### src/rtl/nyakuo_pkg.sv
// Shared types for the decode stage: decoded op enum, opcode/funct7 constants,
// the decoded bundle carried through the skid registers, and the skid FSM states.
package nyakuo_pkg;

   typedef enum logic [3:0] {
      NOP, SLL, SRL, SRA, XOR, OR, AND,
      SLLI, SRLI, SRAI, XORI, ORI, ANDI
   } instruction;

   localparam logic [6:0] OPC_OP     = 7'b0110011;
   localparam logic [6:0] OPC_OP_IMM = 7'b0010011;
   localparam logic [6:0] F7_BASE    = 7'b0000000;
   localparam logic [6:0] F7_ALT     = 7'b0100000;

   typedef struct packed {
      instruction  inst;
      logic [31:0] a;
      logic [31:0] b;
      logic [4:0]  rd;
      logic        illegal;
   } decoded_t;

   localparam decoded_t DECODED_RESET = '{inst: NOP, a: 32'h0, b: 32'h0, rd: 5'h0, illegal: 1'b0};

   typedef enum logic [1:0] {EMPTY, ONE, TWO} skid_state_t;

endpackage

### src/rtl/decode_stage_inst_decoder.sv
// Combinational RV32I shift/logic decoder: raw word plus register data in,
// decoded_t bundle and register read addresses out.
module inst_decoder
   import nyakuo_pkg::*;
(
   input  logic [31:0] word,
   input  logic [31:0] rs1_data,
   input  logic [31:0] rs2_data,
   output logic [4:0]  rs1_addr,
   output logic [4:0]  rs2_addr,
   output decoded_t    dec
);

   logic [6:0] opcode;
   logic [2:0] funct3;
   logic [6:0] funct7;
   logic [11:0] imm;
   instruction inst;
   logic is_imm_shift;

   assign opcode   = word[6:0];
   assign funct3   = word[14:12];
   assign funct7   = word[31:25];
   assign imm      = word[31:20];
   assign rs1_addr = word[19:15];
   assign rs2_addr = word[24:20];

   always_comb begin
      inst = NOP;
      case (opcode)
         OPC_OP: begin
            case (funct3)
               3'b001: if (funct7 == F7_BASE) inst = SLL;
               3'b100: if (funct7 == F7_BASE) inst = XOR;
               3'b110: if (funct7 == F7_BASE) inst = OR;
               3'b111: if (funct7 == F7_BASE) inst = AND;
               3'b101: begin
                  if (funct7 == F7_BASE)     inst = SRL;
                  else if (funct7 == F7_ALT) inst = SRA;
               end
               default: inst = NOP;
            endcase
         end
         OPC_OP_IMM: begin
            // imm[11:5] occupies the funct7 field for the immediate shifts
            case (funct3)
               3'b100: inst = XORI;
               3'b110: inst = ORI;
               3'b111: inst = ANDI;
               3'b001: if (funct7 == F7_BASE) inst = SLLI;
               3'b101: begin
                  if (funct7 == F7_BASE)     inst = SRLI;
                  else if (funct7 == F7_ALT) inst = SRAI;
               end
               default: inst = NOP;
            endcase
         end
         default: inst = NOP;
      endcase
   end

   assign is_imm_shift = (inst == SLLI) || (inst == SRLI) || (inst == SRAI);

   always_comb begin
      dec    = DECODED_RESET;
      dec.rd = word[11:7];
      if (inst == NOP) begin
         dec.illegal = 1'b1;
      end else begin
         dec.inst = inst;
         dec.a    = rs1_data;
         if (opcode == OPC_OP)  dec.b = rs2_data;
         else if (is_imm_shift) dec.b = {27'b0, imm[4:0]};
         else                   dec.b = {{20{imm[11]}}, imm};
      end
   end

endmodule

### src/rtl/decode_stage.sv
// Decode stage between fetch and ALU: valid/ready pipeline register with an
// optional 2-entry skid so that in_ready_o comes straight from a flop.
//
// state | meaning
// EMPTY | nothing held, out_valid_o=0
// ONE   | output register holds an op
// TWO   | output register and skid register both hold ops, in_ready_o=0
module decode_stage
   import nyakuo_pkg::*;
#(
   parameter int XLEN    = 32,
   parameter bit SKID_EN = 1'b1
) (
   input  logic            clk_i,
   input  logic            rst_ni,
   input  logic            flush_i,
   input  logic            in_valid_i,
   output logic            in_ready_o,
   input  logic [31:0]     in_inst_i,
   output logic [4:0]      rs1_addr_o,
   output logic [4:0]      rs2_addr_o,
   input  logic [XLEN-1:0] rs1_data_i,
   input  logic [XLEN-1:0] rs2_data_i,
   output logic            out_valid_o,
   input  logic            out_ready_i,
   output instruction      out_inst_o,
   output logic [XLEN-1:0] out_operand_a_o,
   output logic [XLEN-1:0] out_operand_b_o,
   output logic [4:0]      out_rd_o,
   output logic            out_illegal_o
);

   skid_state_t state, state_next;
   logic ready_q;
   logic in_fire, out_fire;
   logic load_out_dec, load_out_skid, load_skid;
   decoded_t dec, out_q, skid_q;

   inst_decoder u_inst_decoder (
      .word     (in_inst_i),
      .rs1_data (rs1_data_i),
      .rs2_data (rs2_data_i),
      .rs1_addr (rs1_addr_o),
      .rs2_addr (rs2_addr_o),
      .dec      (dec)
   );

   assign out_valid_o = (state != EMPTY);
   assign in_ready_o  = SKID_EN ? ready_q : ((state == EMPTY) || out_ready_i);
   assign in_fire     = in_valid_i & in_ready_o;
   assign out_fire    = out_valid_o & out_ready_i;

   always_ff @(posedge clk_i) begin
      if (!rst_ni) begin
         state   <= EMPTY;
         ready_q <= 1'b1;
      end else begin
         state   <= state_next;
         ready_q <= (state_next != TWO);
      end
   end

   always_comb begin
      state_next    = state;
      load_out_dec  = 1'b0;
      load_out_skid = 1'b0;
      load_skid     = 1'b0;
      if (flush_i) begin
         state_next = EMPTY;
      end else begin
         case (state)
            EMPTY: begin
               if (in_fire) begin
                  state_next   = ONE;
                  load_out_dec = 1'b1;
               end
            end
            ONE: begin
               if (in_fire && !out_fire) begin
                  state_next = TWO;
                  load_skid  = 1'b1;
               end else if (out_fire && !in_fire) begin
                  state_next = EMPTY;
               end else if (in_fire && out_fire) begin
                  load_out_dec = 1'b1;
               end
            end
            TWO: begin
               if (out_fire) begin
                  state_next    = ONE;
                  load_out_skid = 1'b1;
               end
            end
            default: state_next = EMPTY;
         endcase
      end
   end

   always_ff @(posedge clk_i) begin
      if (!rst_ni) begin
         out_q  <= DECODED_RESET;
         skid_q <= DECODED_RESET;
      end else begin
         if (load_out_dec)       out_q <= dec;
         else if (load_out_skid) out_q <= skid_q;
         if (load_skid)          skid_q <= dec;
      end
   end

   assign out_inst_o      = out_q.inst;
   assign out_operand_a_o = out_q.a;
   assign out_operand_b_o = out_q.b;
   assign out_rd_o        = out_q.rd;
   assign out_illegal_o   = out_q.illegal;

endmodule

### config.mk
export PLATFORM = ihp-sg13g2
export DESIGN_NAME = decode_stage
export DESIGN_NICKNAME = d
export VERILOG_FILES = /design/src/rtl/nyakuo_pkg.sv /design/src/rtl/decode_stage_inst_decoder.sv /design/src/rtl/decode_stage.sv
export SDC_FILE = /design/constraint.sdc
export NUM_CORES = 1
export LEC_CHECK = 0
export BUFFER_PORTS_ARGS = -buffer_cell sg13g2_buf_2
export CORE_UTILIZATION = 59
export CTS_BUF_LIST = sg13g2_buf_4 sg13g2_buf_8 sg13g2_buf_16
export DETAILED_ROUTE_END_ITERATION = 6
export PLACE_DENSITY = 0.88
export SYNTH_ARGS = -nofsm -noshare
export SYNTH_HDL_FRONTEND = slang
export SYNTH_SLANG_ARGS = --single-unit
### constraint.sdc
create_clock -name clk_i -period 1.7 [get_ports clk_i]
set_input_delay 0.17 -clock clk_i [delete_from_list [all_inputs] [get_ports clk_i]]
set_output_delay 0.17 -clock clk_i [all_outputs]
set_load 0.1 [all_outputs]
==> metrics.log <==
[metrics] Min Clock Period, post-route: 1.520 ns
[metrics] routing usage on Metal4: 0.2575%
[metrics] final number of setup-violating endpoints: 0
[metrics] Worst Max-Slew Pin Slew: 0.3602 ns
[metrics] pins over their fanout limit: 1
[metrics] first-pass GRT wire length: 46,180 um
[metrics] Root Buffer Master: buf_8
[metrics] post-CTS setup buffers: 0
[metrics] clock latency on the worst-skew pair: 0.37 ns
[metrics] share of final-layout standard cells stronger than drive strength 1: 20.13%
[metrics] Worst VDD drop: 8.990 mV
[metrics] Total Wirelength: 30,190 um
[metrics] Hold Fails Final Rpt: 0
[metrics] CTS buffer count: 49
[metrics] class of the worst hold path: input pin to flop
[metrics] Detailed Routing Iterations Pass 1: 4
[metrics] Starting DRT DRC Count: 401
[metrics] mean instance size in the synthesized netlist: 17.58 um2
[metrics] Reg clk slew, reported paths: 0.03 ns
[metrics] peak per-stage delay on the critical path: 0.26 ns
[metrics] slowest stage cell on the critical path: or4_1
[metrics] vertical extent of the die: 186.5 um
[metrics] relative max-transition margin: 85.63%
[metrics] Clock Sink Count: 151
[metrics] CP bufs+invs: 3
[metrics] summed area of non-filler cells in the final layout: 0.01812 mm2
[metrics] count of vias placed by the detailed router: 6,593
[metrics] arrival time of the worst setup path: 1.74 ns
[metrics] WL/cell: 25.01 um
[metrics] cell family with most CP delay: simple AND/OR/NAND/NOR gates
[metrics] largest net degree at the start of global routing: 17
[metrics] boundary pin count: 187
[metrics] hold buffer count at CTS: 34
[metrics] CTS tree: built
[metrics] Sum Neg Setup Slack: 0 ns
[metrics] ordered cell list for the critical path: inv_1 -> nor2_1 -> or4_1 -> nor2_1 -> nand2_1 -> buf_1 -> buf_1 -> o21ai_1
[metrics] Crit Path Category: flop to flop
[metrics] clock tree skew after final layout: 0.009292 ns
[metrics] max-cap violation count: 0
[metrics] Final Worst Setup Slack: 0.1797 ns
[metrics] power density normalized to cell area: 514.5 mW/mm2
[metrics] cells after synthesis: 770
[metrics] final critical-path share of the clock period: 89.43%
[metrics] Metal3 usage in global routing: 16.34%
[metrics] final count of pins violating max slew: 0
[metrics] antenna-violating nets left: 0
[metrics] initial antenna violation count: 0
[metrics] failing checks: fanout limit
[metrics] sequential element share of the synthesized area: 54.65%
[metrics] number of tap cells added at floorplan: 0
[metrics] CTS H-tree lvls: 5
[metrics] total global routing overflow: 0
[metrics] via density per instance: 5.462
[metrics] dpl hpwl: 21,940 um
[metrics] count of port buffers added during placement: 176
[metrics] via count of the first global-routing pass: 6,679
[metrics] outcome: finished, violations left
[metrics] horizontal die dimension: 186.5 um
[metrics] most used routing layer: Metal2
[metrics] max frequency: 657.8 MHz
[metrics] Core Area: 0.02229 mm2
[metrics] Row Count: 39
[metrics] final design utilization: 81.29%
[metrics] total of cells resized after clock tree synthesis: 0
[metrics] Crit Path Max Fanout: 7
[metrics] startpoint class of the critical path: flop
[metrics] yosys warns: 1
[metrics] tightest hold margin: 0.02623 ns
[metrics] Overall Global Routing Usage: 11.63%
[metrics] distinct cell type count of the synthesized netlist: 32
[metrics] Post-layout nets: 1,301
[metrics] initial core utilization: 60.72%
[metrics] RD Place Congestion: 0.5204
[metrics] antenna cell count: 0
[metrics] Yosys reg bits: 151
[metrics] GR Metal2 Demand/Resource: 31.59%
[metrics] buffer depth of the longest clock path: 3
[metrics] remaining design rule violation count: 0
[metrics] required time at the endpoint of the critical path: 1.92 ns
[metrics] cell area reported after detailed placement: 0.01601 mm2
[metrics] Die Outline Area: 0.03477 mm2
[metrics] synthesis-to-layout area growth: 33.87%
[metrics] total standard cell area after synthesis: 0.01354 mm2
[metrics] type of element capturing the critical path: flop
[metrics] setup repair after global routing missed its margin: no
[metrics] standby leakage power: 407.1 nW
[metrics] setup slack after placement: 0.1309 ns
[power by group]
| part | internal (mW) | switching [mW] | total [mW] |
|---|---|---|---|
| combinational | 0.160 | 0.271 | 0.430 |
| sequential | 4.83 | 0.00581 | 4.83 |
| clock | 2.80 | 1.26 | 4.06 |
| total | 7.79 | 1.53 | 9.32 |
[registers in the layout (all words and copies together) (netlist names)]
name             cells
out_illegal_o        1
out_inst_o           4
state                2
out_operand_b_o     32
out_rd_o             5
in_ready_o           1
out_operand_a_o     32
skid_q              74
[worst paths after layout]
kind | startpoint | to | slack (ns) | cells past startpoint
worst min-delay path | rs1_data_i[30] | skid_q[68] | 0.03 | 3
worst min register to register | skid_q[36] | skid_q[36] | 0.28 | 2
worst max-delay path | state[0] | out_operand_a_o[17] | 0.18 | 8
worst max register to register | state[0] | out_operand_a_o[17] | 0.18 | 8
[Yosys cell counts]
cell | instances | area, um2
buf_2 | 14 | 127.0
a21oi_1 | 54 | 489.9
nand2_1 | 166 | 1205
nand3_1 | 9 | 81.65
tiehi | 1 | 7.258
o21ai_1 | 142 | 1288
or2_1 | 1 | 9.072
nand2b_1 | 4 | 36.29
nand2_2 | 2 | 21.77
dfrbpq_1 | 151 | 7397
a21oi_2 | 1 | 14.52
a22oi_1 | 3 | 32.55
buf_16 | 6 | 272.2
buf_1 | 30 | 217.7
nand3b_1 | 3 | 38.10
a221oi_1 | 2 | 29.03
buf_8 | 3 | 70.76
buf_4 | 12 | 174.2
and2_1 | 8 | 72.58
nor3_2 | 1 | 16.33
nor2b_2 | 1 | 12.70
and3_1 | 2 | 25.40
nor4_1 | 2 | 21.77
mux2_1 | 68 | 1234
nor3_1 | 3 | 27.22
inv_1 | 39 | 212.3
or4_1 | 3 | 43.55
inv_2 | 1 | 7.258
nor2_1 | 17 | 123.4
a21o_1 | 3 | 38.10
nor2b_1 | 16 | 145.2
nor4_2 | 2 | 43.55
[cell type report]
class / instances / area [um2]
Clock inverter: 9 / 48.99
Multi-Input combinational cell: 513 / 5049
Fill cell: 848 / 4169
Inverter: 40 / 219.5
Sequential cell: 151 / 7397
Clock buffer: 49 / 1504
Tie cell: 151 / 1096
Timing Repair Buffer: 294 / 2805
[per-stage QoR]
step                std cells  power [mW]
detailed placement       1115       5.238
floorplan                 920       5.119
CTS                      1207       9.311
global route             1207       9.548
global placement         1115       5.231
finish                   1207       9.324
[worst min-delay path: stages]
cell and delay, ns:
buf_2 0.06, inv_1 0.06, o21ai_1 0.07
[cell usage in the layout, fill, tap and decap left out, types with 4 or more instances in the layout]
| cell | n |
|---|---|
| nand3_1 | 9 |
| buf_16 | 16 |
| tiehi | 151 |
| o21ai_1 | 142 |
| inv_1 | 48 |
| buf_8 | 34 |
| mux2_1 | 68 |
| a21oi_1 | 54 |
| dlygate4sd3_1 | 34 |
| buf_2 | 183 |
| nand2_1 | 166 |
| and2_1 | 8 |
| dfrbpq_1 | 151 |
| nor2b_1 | 16 |
| nand2b_1 | 4 |
| nor2_1 | 17 |
| buf_1 | 74 |
[kinds of logic (layout without fill, tap and decap cells)]
group | count (synthesis) | after routing | synth area share (%)
compound gates | 205 | 205 | 13.98
buf+inv | 105 | 392 | 7.989
flops | 151 | 151 | 54.65
mux | 68 | 68 | 9.115
other cells | 1 | 151 | 0.05362
simple gates | 240 | 240 | 14.21
[per-layer routing]
layer / share of wire, % / wire length, um
Metal2: 56 / 17040
Metal3: 40 / 12060
Metal4: 3.6 / 1088
Metal5: 0 / 0
Power figures use the tool's default switching activity.
